<file path="src/rtl/bpm_history_buffer.sv">
// bpm_history_buffer: circular history of the last 2^DEPTH_LOG2 BPM samples.
// It gives registered random read access by sample age and keeps a running
// sum and moving average of the stored window.
// Ports:
//   clk, reset      - clock, synchronous active-high reset
//   we, din         - push din as the newest sample
//   clear           - flush history (pointer, count, sum); dout is untouched
//   rd_en, addr_out - read the sample at age addr_out (0 = newest)
//   dout, dout_valid- registered read data and its validity
//   count, full     - number of valid entries, count == DEPTH
//   sum, avg        - sum of valid entries, sum >> DEPTH_LOG2
//   avg_valid       - avg covers a full window
module bpm_history_buffer #(
   parameter int unsigned WIDTH      = 8,
   parameter int unsigned DEPTH_LOG2 = 2
) (
   input  logic                          clk,
   input  logic                          reset,
   input  logic                          we,
   input  logic [WIDTH-1:0]              din,
   input  logic                          clear,
   input  logic                          rd_en,
   input  logic [DEPTH_LOG2-1:0]         addr_out,
   output logic [WIDTH-1:0]              dout,
   output logic                          dout_valid,
   output logic [DEPTH_LOG2:0]           count,
   output logic                          full,
   output logic [WIDTH+DEPTH_LOG2-1:0]   sum,
   output logic [WIDTH-1:0]              avg,
   output logic                          avg_valid
);

   localparam int unsigned DEPTH = 1 << DEPTH_LOG2;
   localparam int unsigned CW    = DEPTH_LOG2 + 1;
   localparam int unsigned SW    = WIDTH + DEPTH_LOG2;

   logic [WIDTH-1:0]      mem_q [DEPTH];
   logic [WIDTH-1:0]      mem_d [DEPTH];
   logic [DEPTH_LOG2-1:0] wr_ptr_q, wr_ptr_d;
   logic [CW-1:0]         count_q, count_d;
   logic [SW-1:0]         sum_q, sum_d;
   logic                  full_q, full_d;
   logic [WIDTH-1:0]      dout_q, dout_d;
   logic                  dout_valid_q, dout_valid_d;
   logic [DEPTH_LOG2-1:0] rd_idx;
   logic [SW-1:0]         evict;

   // Next-state logic: read sees pre-edge state, clear beats push.
   always_comb begin
      mem_d        = mem_q;
      wr_ptr_d     = wr_ptr_q;
      count_d      = count_q;
      sum_d        = sum_q;
      full_d       = full_q;
      dout_d       = dout_q;
      dout_valid_d = dout_valid_q;

      // Age 0 is the slot just behind the write pointer; wrap is natural.
      rd_idx = wr_ptr_q - DEPTH_LOG2'(1) - addr_out;
      // Once full, the slot about to be overwritten leaves the window.
      evict  = full_q ? SW'(mem_q[wr_ptr_q]) : '0;

      if (rd_en) begin
         if (CW'(addr_out) < count_q) begin
            dout_d       = mem_q[rd_idx];
            dout_valid_d = 1'b1;
         end else begin
            dout_d       = '0;
            dout_valid_d = 1'b0;
         end
      end

      if (clear) begin
         wr_ptr_d = '0;
         count_d  = '0;
         sum_d    = '0;
         full_d   = 1'b0;
      end else if (we) begin
         mem_d[wr_ptr_q] = din;
         wr_ptr_d        = wr_ptr_q + DEPTH_LOG2'(1);
         if (!full_q) begin
            count_d = count_q + CW'(1);
         end
         sum_d  = sum_q + SW'(din) - evict;
         full_d = (count_d == CW'(DEPTH));
      end
   end

   // Control/status registers.
   always_ff @(posedge clk) begin
      if (reset) begin
         wr_ptr_q     <= '0;
         count_q      <= '0;
         sum_q        <= '0;
         full_q       <= 1'b0;
         dout_q       <= '0;
         dout_valid_q <= 1'b0;
      end else begin
         wr_ptr_q     <= wr_ptr_d;
         count_q      <= count_d;
         sum_q        <= sum_d;
         full_q       <= full_d;
         dout_q       <= dout_d;
         dout_valid_q <= dout_valid_d;
      end
   end

   // Sample storage; not reset, stale data is unreachable once count is 0.
   always_ff @(posedge clk) begin
      mem_q <= mem_d;
   end

   assign dout       = dout_q;
   assign dout_valid = dout_valid_q;
   assign count      = count_q;
   assign full       = full_q;
   assign sum        = sum_q;
   assign avg        = sum_q[SW-1:DEPTH_LOG2];
   assign avg_valid  = full_q;

endmodule

</file>
<file path="config.mk">
export PLATFORM = asap7
export DESIGN_NAME = bpm_history_buffer
export DESIGN_NICKNAME = d
export VERILOG_FILES = /design/src/rtl/bpm_history_buffer.sv
export SDC_FILE = /design/constraint.sdc
export NUM_CORES = 1
export LEC_CHECK = 0
export ABC_AREA = 1
export BUFFER_PORTS_ARGS = -buffer_cell BUFx2_ASAP7_75t_R
export CAP_MARGIN = 20
export CELL_PAD_IN_SITES_DETAIL_PLACEMENT = 0
export CELL_PAD_IN_SITES_GLOBAL_PLACEMENT = 1
export CORE_MARGIN = 1
export CORE_UTILIZATION = 42
export CORNER = TC
export DETAILED_ROUTE_END_ITERATION = 8
export GPL_TIMING_DRIVEN = 0
export PLACE_DENSITY_LB_ADDON = 0.3
export SETUP_SLACK_MARGIN = 10.0
export SYNTH_ARGS = -nofsm -noshare
export SYNTH_HDL_FRONTEND = slang
export SYNTH_SLANG_ARGS = --single-unit
</file>
<file path="constraint.sdc">
# times in ps, capacitances in fF
create_clock -name clk -period 553 [get_ports clk]
set_input_delay 27.65 -clock clk [delete_from_list [all_inputs] [get_ports clk]]
set_output_delay 27.65 -clock clk [all_outputs]
set_load 2 [all_outputs]
</file>
==> flow_summary.toml, run 1 <==
[synthesis]
yosysTopAreaCell = "DFFHQNx1"
synth_top_area_share_pct = 32.1
syn_area_per_cell_um2 = 0.119
ys_async_sr_fraction_pct = 0
synth_cell_types = 26
seq_area_frac_synth_pct = 32.1
syn-instance-count = 434
synth.area.top_cells = "DFFHQNx1 (32%), NOR2x1 (11%), OA21x2 (8.3%)"
yosys-top-cells-count = "INVx1 (73), NOR2x1 (65), DFFHQNx1 (57)"
synth_ff_type = "DFFHQNx1"
synth_nets = 457
synth_most_common_cell = "INVx1"
netlist_area_um2 = 51.8
ys_ff_latch = 57
yosys_warnings = 1

[sta]
finalSetupViolCount = 0
slew_headroom_pct = 69.4
drv_slew = 0
clock_skew_ps = 3.49
period_needed_ps = 502
worst_slew_pin_slew_ps = 97.9
grt_setup_unrepaired = "false"
final.setup.tns_ps = 0
min_period_over_period_pct = 90.8
fmax_ghz = 1.99
worst_slack_ps = 50.6
finalHoldViolCount = 0

[place]
pre_cts_ws_ps = 50.6
io_buffer_count = 45
dpl.hpwl_um = 795
place_congestion = 0.560

[cts]
cts_tree = "done"
cts_resized = 0
htree_levels = 3
cts_hold_buf = 8
clk_latency_ps = 61
clock_sinks = 57
numCtsBuffers = 9
clk_path_buf_depth = 2
clockRootBuffer = "BUFx4"
post-cts-setup-buffers = 0
clkSlewWorstSetupHoldPaths_ps = 20

[grt]
grt_pass1_vias = 3445
gr-total-overflow = 0
grt_max_degree = 12
grt_use_total_pct = 7.97
grt_first_pass_wirelength_um = 1660

[power_and_ir_drop]
p_leak_nw = 50.5
p_comb_share_pct = 29.4
p_int_mw = 0.253
pwr_density_cell_nw_per_um2 = 6070
ir_drop_v = 0.00233
sequentialPowerShare_pct = 43.0
switching_share_pct = 30.4
switchingPower_mw = 0.111
clkPwrFrac_pct = 27.6

[detailed_routing]
drc = 0
drtIter0Drc = 31
ant_nets = 0
drt-pass1-iter-count = 2
vias_per_cell = 6.41
routed_wirelength_um = 1050
vias = 3736
post_drt_wl_per_cell_um = 1.80

[die]
rows = 40
initial_core_util_pct = 43.3
die_x_um = 13.1
die_h_um = 13.1
dieArea_um2 = 172
pin_count = 47
core-area_um2 = 120

[worst_setup_path]
r2r_cells = 13
required_ps = 602
rr_startpoint = "wr_ptr_q[0]"
r2r-end = "sum[6]"
worstPathArrival_ps = 551
start_kind = "flip-flop"
rrSetupSlack_ps = 51
endpoint_kind = "flip-flop"
path_class = "reg -> reg"
worstPathMaxFanout = 10

[min_path]
min_from = "din[7]"
hold_depth = 3
holdPathEnd = "mem_q[15]"
hold_class = "in -> reg"

[cells_and_area]
num-nets-final = 522
syn2layout_area_growth_pct = 15.5
drive_gt1_share_pct = 34.8
num_antenna_cells = 0

[outcome]
outcome = "finished, final reports clean"

[flow_run]
cap_violations = 0
-- worst max path at each step --
stage                start      to  slack (ps)  cells after the start
3_3_place_gp   wr_ptr_q[0]  sum[6]          53                     13
6_report       wr_ptr_q[0]  sum[6]          51                     13
4_1_cts        wr_ptr_q[0]  sum[6]          52                     13
3_5_place_dp   wr_ptr_q[0]  sum[6]          51                     13
5_1_grt        wr_ptr_q[0]  sum[6]          33                     13
2_1_floorplan  wr_ptr_q[0]  sum[6]         100                     13
-- cell type report --
cell class	instances	area, um2
fillers	642	59.7
repair buffers	54	3.94
flip-flops and latches	57	16.6
clock inverters	1	0.0729
plain buffers	24	1.98
clock buffers	14	1.68
inverters	76	3.37
multi-input cells	277	29.8
well taps	80	2.33
-- through the flow --
stage	hold WS [ps]	utilization (%)	cell area [um2]	total power, mW	cells
after global routing	10.6	50.0	59.8	0.376	583
after floorplan	35.8	-	51.8	0.251	434
final	13.1	50.0	59.8	0.363	583
after CTS	1.57	50.0	59.7	0.365	582
after global placement	63.4	48.0	57.4	0.266	559
after detailed placement	63.6	48.0	57.4	0.267	559
-- routing by layer --
metal,routed length (um),share of wire (%),vias up,GRT usage [%]
M3,489,47,165,15.4
M4,83,7.9,38,2.32
M7,0,0,-,0
M2,440,42,2028,18.1
M1,-,-,1505,-
M6,0,0,0,0
M5,38,3.6,0,3.38
-- power by group through the flow --
stage	clock network [mW]	registers (mW)	logic [mW]
2_1_floorplan	0	0.160	0.0915
3_3_place_gp	0	0.161	0.105
3_5_place_dp	0	0.161	0.106
4_1_cts	0.102	0.156	0.107
5_1_grt	0.106	0.157	0.113
6_report	0.100	0.156	0.107
-- cell usage in the layout, fill, tap and decap left out --
cell,n
AOI211x1,1
XOR2x2,12
AO21x1,41
NAND3x1,2
INVx2,3
AO221x1,2
AND2x2,6
INVx3,1
AO22x1,14
XOR2x1,1
OAI21x1,17
INVx1,73
NAND2x1,17
AND3x1,2
NOR2x2,1
OA21x2,42
DFFHQNx1,57
OR3x1,3
BUFx10,3
BUFx2,78
XNOR2x2,6
AOI21x1,25
BUFx12f,1
NOR2x1,65
FAx1,8
NAND2x2,2
BUFx4,9
BUFx4f,1
OA211x2,10
-- kinds of logic (layout without fill, tap and decap cells) --
kind of cell | count (synthesis) | in the layout | share of synthesized area, %
simple gates | 98 | 98 | 17.2
xor+xnor | 19 | 19 | 5.91
compound gates | 152 | 152 | 31.4
buf+inv | 100 | 169 | 10.3
fa+ha+maj | 8 | 8 | 3.15
flops | 57 | 57 | 32.1
-- critical path, stage by stage, from the launching register on --
cell,delay [ps]
DFFHQNx1,73
BUFx12f,30
NOR2x1,31
AO22x1,40
OAI21x1,21
FAx1,88
NOR2x1,31
INVx1,12
OA211x2,39
AOI21x1,18
AND3x1,36
NOR2x1,14
XOR2x2,33
OA21x2,20
-- flip-flops by register name, summed over array words and instances, names as in the netlist --
signal and cells:
mem_q 32, sum 10, dout 8, count 3
wr_ptr_q 2, avg_valid 1, dout_valid 1
Note: power is estimated with default switching activity, not from simulation.
==> run 2, diff against run 1 <==
--- a/config.mk
+++ b/config.mk
@@ -7,9 +7,6 @@
 export LEC_CHECK = 0
 export ABC_AREA = 1
 export BUFFER_PORTS_ARGS = -buffer_cell BUFx2_ASAP7_75t_R
-export CAP_MARGIN = 20
-export CELL_PAD_IN_SITES_DETAIL_PLACEMENT = 0
-export CELL_PAD_IN_SITES_GLOBAL_PLACEMENT = 1
 export CORE_MARGIN = 1
 export CORE_UTILIZATION = 42
 export CORNER = TC
==> flow_summary.toml, run 2 (synthesized netlist as in run 1, its figures left out) <==
[outcome]
outcome = "finished, final reports clean"

[cells_and_area]
largest_reg_flops = 32
layout_common_cells = "BUFx2 (76), INVx1 (73), NOR2x1 (65), DFFHQNx1 (57), OA21x2 (42)"
top_register = "mem_q"
final_common_cell = "BUFx2"
syn2layout_area_growth_pct = 16.7
num-nets-final = 521
fin_area_um2 = 60.5
num_antenna_cells = 0
drive_gt1_share_pct = 34.8

[detailed_routing]
vias_per_cell = 6.37
ant_nets = 0
wl_m2_um = 431
routed_wirelength_um = 1050
vias = 3712
highest-signal-layer = "M5"
drc = 0
wl_m3_um = 500
wl_m4_um = 91
drt-pass1-iter-count = 4
drtIter0Drc = 63
post_drt_wl_per_cell_um = 1.80

[sta]
timing.hold.ws_ps = 4.01
slew_headroom_pct = 68.4
period_needed_ps = 502
finalHoldViolCount = 0
min_period_over_period_pct = 90.7
fmax_ghz = 1.99
grt_setup_unrepaired = "false"
drv_slew = 0
finalSetupViolCount = 0
final.setup.tns_ps = 0
worst_slack_ps = 51.3
clock_skew_ps = 4.65
worst_slew_pin_slew_ps = 101

[power_and_ir_drop]
p_int_mw = 0.282
sequentialPowerShare_pct = 39.4
ir_drop_v = 0.00312
switchingPower_mw = 0.115
p_comb_share_pct = 27.0
p_total_mw = 0.397
switching_share_pct = 28.9
clkPwrFrac_pct = 33.7
p_leak_nw = 51.6
pwr_density_cell_nw_per_um2 = 6560

[die]
die_h_um = 13.1
core-area_um2 = 120
rows = 40
die_x_um = 13.1
pin_count = 47
dieArea_um2 = 172
initial_core_util_pct = 43.3

[worst_setup_path]
start_kind = "flip-flop"
path_class = "reg -> reg"
worstPathMaxFanout = 8
worstPathArrival_ps = 552
required_ps = 603
endpoint_kind = "flip-flop"

[grt]
grt_first_pass_wirelength_um = 1690
gr-total-overflow = 0
grt_pass1_vias = 3454
grt_use_total_pct = 7.92
grt_max_degree = 12

[cts]
cts_resized = 0
numCtsBuffers = 9
cts_tree = "done"
clkSlewWorstSetupHoldPaths_ps = 20
clockRootBuffer = "BUFx4"
post-cts-setup-buffers = 0
cts_hold_buf = 8
htree_levels = 3
clk_latency_ps = 63
clk_path_buf_depth = 2
clock_sinks = 57

[min_path]
hold_class = "in -> reg"

[place]
dpl.hpwl_um = 784
pre_cts_ws_ps = 51.9
placed_area_um2 = 57.4
io_buffer_count = 45
place_congestion = 0.564

[flow_run]
cap_violations = 0
-- run 2: cell count changes in the layout (fill, tap and decap cells not counted) --
cell and delta:
BUFx2 -2, BUFx4f +1, BUFx10 -1, BUFx24 +2
-- run 2: path summary, 6_finish.rpt --
check	startpoint	end	slack [ps]	cells after the start
worst max-delay path	wr_ptr_q[0]	sum[6]	51	13
worst min register to register	sum[7]	sum[7]	67	2
worst max register to register	wr_ptr_q[0]	sum[6]	51	13
worst min-delay path	we	wr_ptr_q[0]	4	3
-- run 2: worst max-delay path, stage by stage (launching register included) --
cell      delay, ps
DFFHQNx1         73
INVx2            28
NOR2x1           34
AO22x1           39
OAI21x1          21
FAx1             90
NOR2x1           31
INVx1            12
OA211x2          39
AOI21x1          18
AND3x1           37
NOR2x1           14
XOR2x2           33
OA21x2           21
-- run 2: power groups by stage --
stage	logic (mW)	clock network [mW]	registers, mW
after global placement	0.105	0	0.161
after floorplan	0.0915	0	0.160
after CTS	0.107	0.135	0.156
final	0.107	0.134	0.156
after detailed placement	0.106	0	0.161
after global routing	0.112	0.139	0.157
-- run 2: routing by layer --
metal	vias to the layer above	track usage, %
M3	183	15.5
M2	1985	18.1
M7	-	0
M6	0	0
M5	0	2.18
M1	1503	-
M4	41	3.06
-- run 2: final cells by class --
cell class / count / area (um2)
Tap cell: 80 / 2.33
Sequential cell: 57 / 16.6
Fill cell: 657 / 59.1
Clock inverter: 1 / 0.0729
Multi-Input combinational cell: 277 / 29.8
Timing Repair Buffer: 53 / 3.86
Inverter: 76 / 3.37
Buffer: 24 / 1.98
Clock buffer: 15 / 2.39
-- run 2: metrics by stage --
step / util (%) / cells
floorplan: - / 434
finish: 50.6 / 583
detailed placement: 48.0 / 559
CTS: 50.6 / 583
global route: 50.6 / 583
global placement: 48.0 / 559
==> run 3, diff against run 2 <==
--- a/config.mk
+++ b/config.mk
@@ -6,8 +6,8 @@
 export NUM_CORES = 1
 export LEC_CHECK = 0
 export ABC_AREA = 1
+export ABC_CLOCK_PERIOD_IN_PS = 460
 export BUFFER_PORTS_ARGS = -buffer_cell BUFx2_ASAP7_75t_R
-export CORE_MARGIN = 1
 export CORE_UTILIZATION = 42
 export CORNER = TC
 export DETAILED_ROUTE_END_ITERATION = 8
==> constraint.sdc (replaced) <==
# times in ps, capacitances in fF
create_clock -name clk -period 460 [get_ports clk]
set_input_delay 23 -clock clk [delete_from_list [all_inputs] [get_ports clk]]
set_output_delay 23 -clock clk [all_outputs]
set_load 2 [all_outputs]
==> flow_summary.toml, run 3 (synthesized netlist as in run 1, its figures left out) <==
[outcome]
outcome = "finished, final reports clean"

[cts]
htree_levels = 3
clock_sinks = 57
clockRootBuffer = "BUFx4"
clkSlewWorstSetupHoldPaths_ps = 21
clk_latency_ps = 62
clk_path_buf_depth = 2
numCtsBuffers = 9
cts_tree = "done"

[place]
place_congestion = 0.562
dp.cells = 559
io_buffer_count = 45
placed_area_um2 = 57.6
pre_cts_ws_ps = -31.7
dpl.hpwl_um = 793

[sta]
slew_headroom_pct = 73.9
final.setup.tns_ps = 0
min_period_over_period_pct = 98.5
period_needed_ps = 453
fmax_ghz = 2.21
drv_slew = 0
worst_slack_ps = 6.85
clock_skew_ps = 3.99
worst_slew_pin_slew_ps = 83.5
finalHoldViolCount = 0
grt_setup_unrepaired = "true"
finalSetupViolCount = 0

[worst_setup_path]
r2r_cells = 13
start_kind = "flip-flop"
r2r-end = "sum[8]"
cp-startpoint = "wr_ptr_q[0]"
worstPathArrival_ps = 502
rrSetupSlack_ps = 7
worstPathMaxFanout = 6
endpoint_kind = "flip-flop"
rr_startpoint = "wr_ptr_q[0]"
required_ps = 508
path_class = "reg -> reg"

[cells_and_area]
num-nets-final = 539
nFillCells = 645
num_antenna_cells = 0
fin_area_um2 = 61.6
top_register = "mem_q"
final_common_cell = "BUFx2"
largest_reg_flops = 32
utilization_pct = 51.6
layout_common_cells = "BUFx2 (76), INVx1 (72), NOR2x1 (62), DFFHQNx1 (57), OA21x2 (42)"
instances_no_fill = 600
syn2layout_area_growth_pct = 19.0
drive_gt1_share_pct = 38.3

[die]
core-area_um2 = 120
initial_core_util_pct = 43.3
pin_count = 47
dieArea_um2 = 172
die_x_um = 13.1
rows = 40
die_h_um = 13.1

[power_and_ir_drop]
clkPwrFrac_pct = 26.7
p_leak_nw = 53.4
sequentialPowerShare_pct = 42.4
p_int_mw = 0.306
ir_drop_v = 0.00334
switchingPower_mw = 0.136
pwr_density_cell_nw_per_um2 = 7180
p_comb_share_pct = 30.9
switching_share_pct = 30.8

[detailed_routing]
ant_nets = 0
routed_wirelength_um = 1060
drc = 0
drt-pass1-iter-count = 4
vias_per_cell = 6.19
post_drt_wl_per_cell_um = 1.77
vias = 3716
drtIter0Drc = 28

[min_path]
hold_class = "in -> reg"
min_from = "reset"
hold_depth = 3
holdPathEnd = "dout[7]"

[grt]
grt_pass1_vias = 3556
grt_first_pass_wirelength_um = 1670
grt_use_total_pct = 7.89
gr-total-overflow = 0
grt_max_degree = 12

[flow_run]
cap_violations = 0
run 3: cell count changes in the layout (fill, tap and decap cells not counted):
cell	previous run	this run
NOR2x1	65	62
AO22x2	0	3
INVx1	73	72
BUFx24	2	0
AND2x2	6	5
BUFx6f	0	2
AND2x4	0	1
INVx3	1	2
BUFx3	0	17
BUFx12	0	1
BUFx12f	1	0
AO22x1	14	11
NOR2x2	1	4
run 3: power groups by stage:
stage / Combinational, mW / Sequential (mW) / Clock [mW]
finish: 0.137 / 0.188 / 0.118
global placement: 0.127 / 0.193 / 0
CTS: 0.133 / 0.188 / 0.120
detailed placement: 0.128 / 0.194 / 0
floorplan: 0.111 / 0.192 / 0
global route: 0.143 / 0.189 / 0.125
run 3: worst max path at each step:
| stage | to | slack [ps] |
|---|---|---|
| floorplan | sum[6] | 8 |
| finish | sum[8] | 7 |
| CTS | sum[6] | 10 |
| global placement | sum[6] | -28 |
| detailed placement | sum[6] | -32 |
| global route | sum[6] | -4 |
run 3: cell type report:
type / count / area, um2 / area share, %
multi-input cells: 277 / 30.1 / 48.8
flip-flops and latches: 57 / 16.6 / 27.0
repair buffers: 71 / 5.48 / 8.89
inverters: 76 / 3.40 / 5.51
well taps: 80 / 2.33 / 3.78
plain buffers: 24 / 2.00 / 3.24
clock buffers: 14 / 1.63 / 2.65
clock inverters: 1 / 0.0729 / 0.118
run 3: critical path, cell delays in order, from the launching register on:
cell,delay [ps]
DFFHQNx1,66
BUFx12,36
AND2x4,23
BUFx6f,18
AO22x1,28
OAI21x1,21
FAx1,71
XNOR2x2,43
INVx2,12
AO21x1,25
AO221x1,30
AO21x1,24
XOR2x2,28
AOI21x1,12
run 3: stage by stage:
| stage | power [mW] | hold WS (ps) |
|---|---|---|
| floorplan | 0.303 | 31.2 |
| global placement | 0.320 | 58.8 |
| detailed placement | 0.321 | 58.8 |
| global route | 0.457 | 6.28 |
| CTS | 0.441 | 7.94 |
| finish | 0.443 | 7.90 |
run 3: what timing repair did:
item,in CTS,in global routing
pin swaps,6,11
endpoints found under the hold margin,33,0
setup buffers,10,7
gates resized for setup,5,2
hold buffers,9,0
endpoints found under the setup margin,2,2
run 3: per-layer routing:
metal	wire length, um	track usage (%)	share of wire (%)	up-vias
M5	33	2.86	3.1	0
M3	498	15.4	47	148
M1	-	-	-	1539
M6	0	0	0	0
M7	0	0	0	-
M2	442	18.1	42	1997
M4	83	2.32	7.8	32
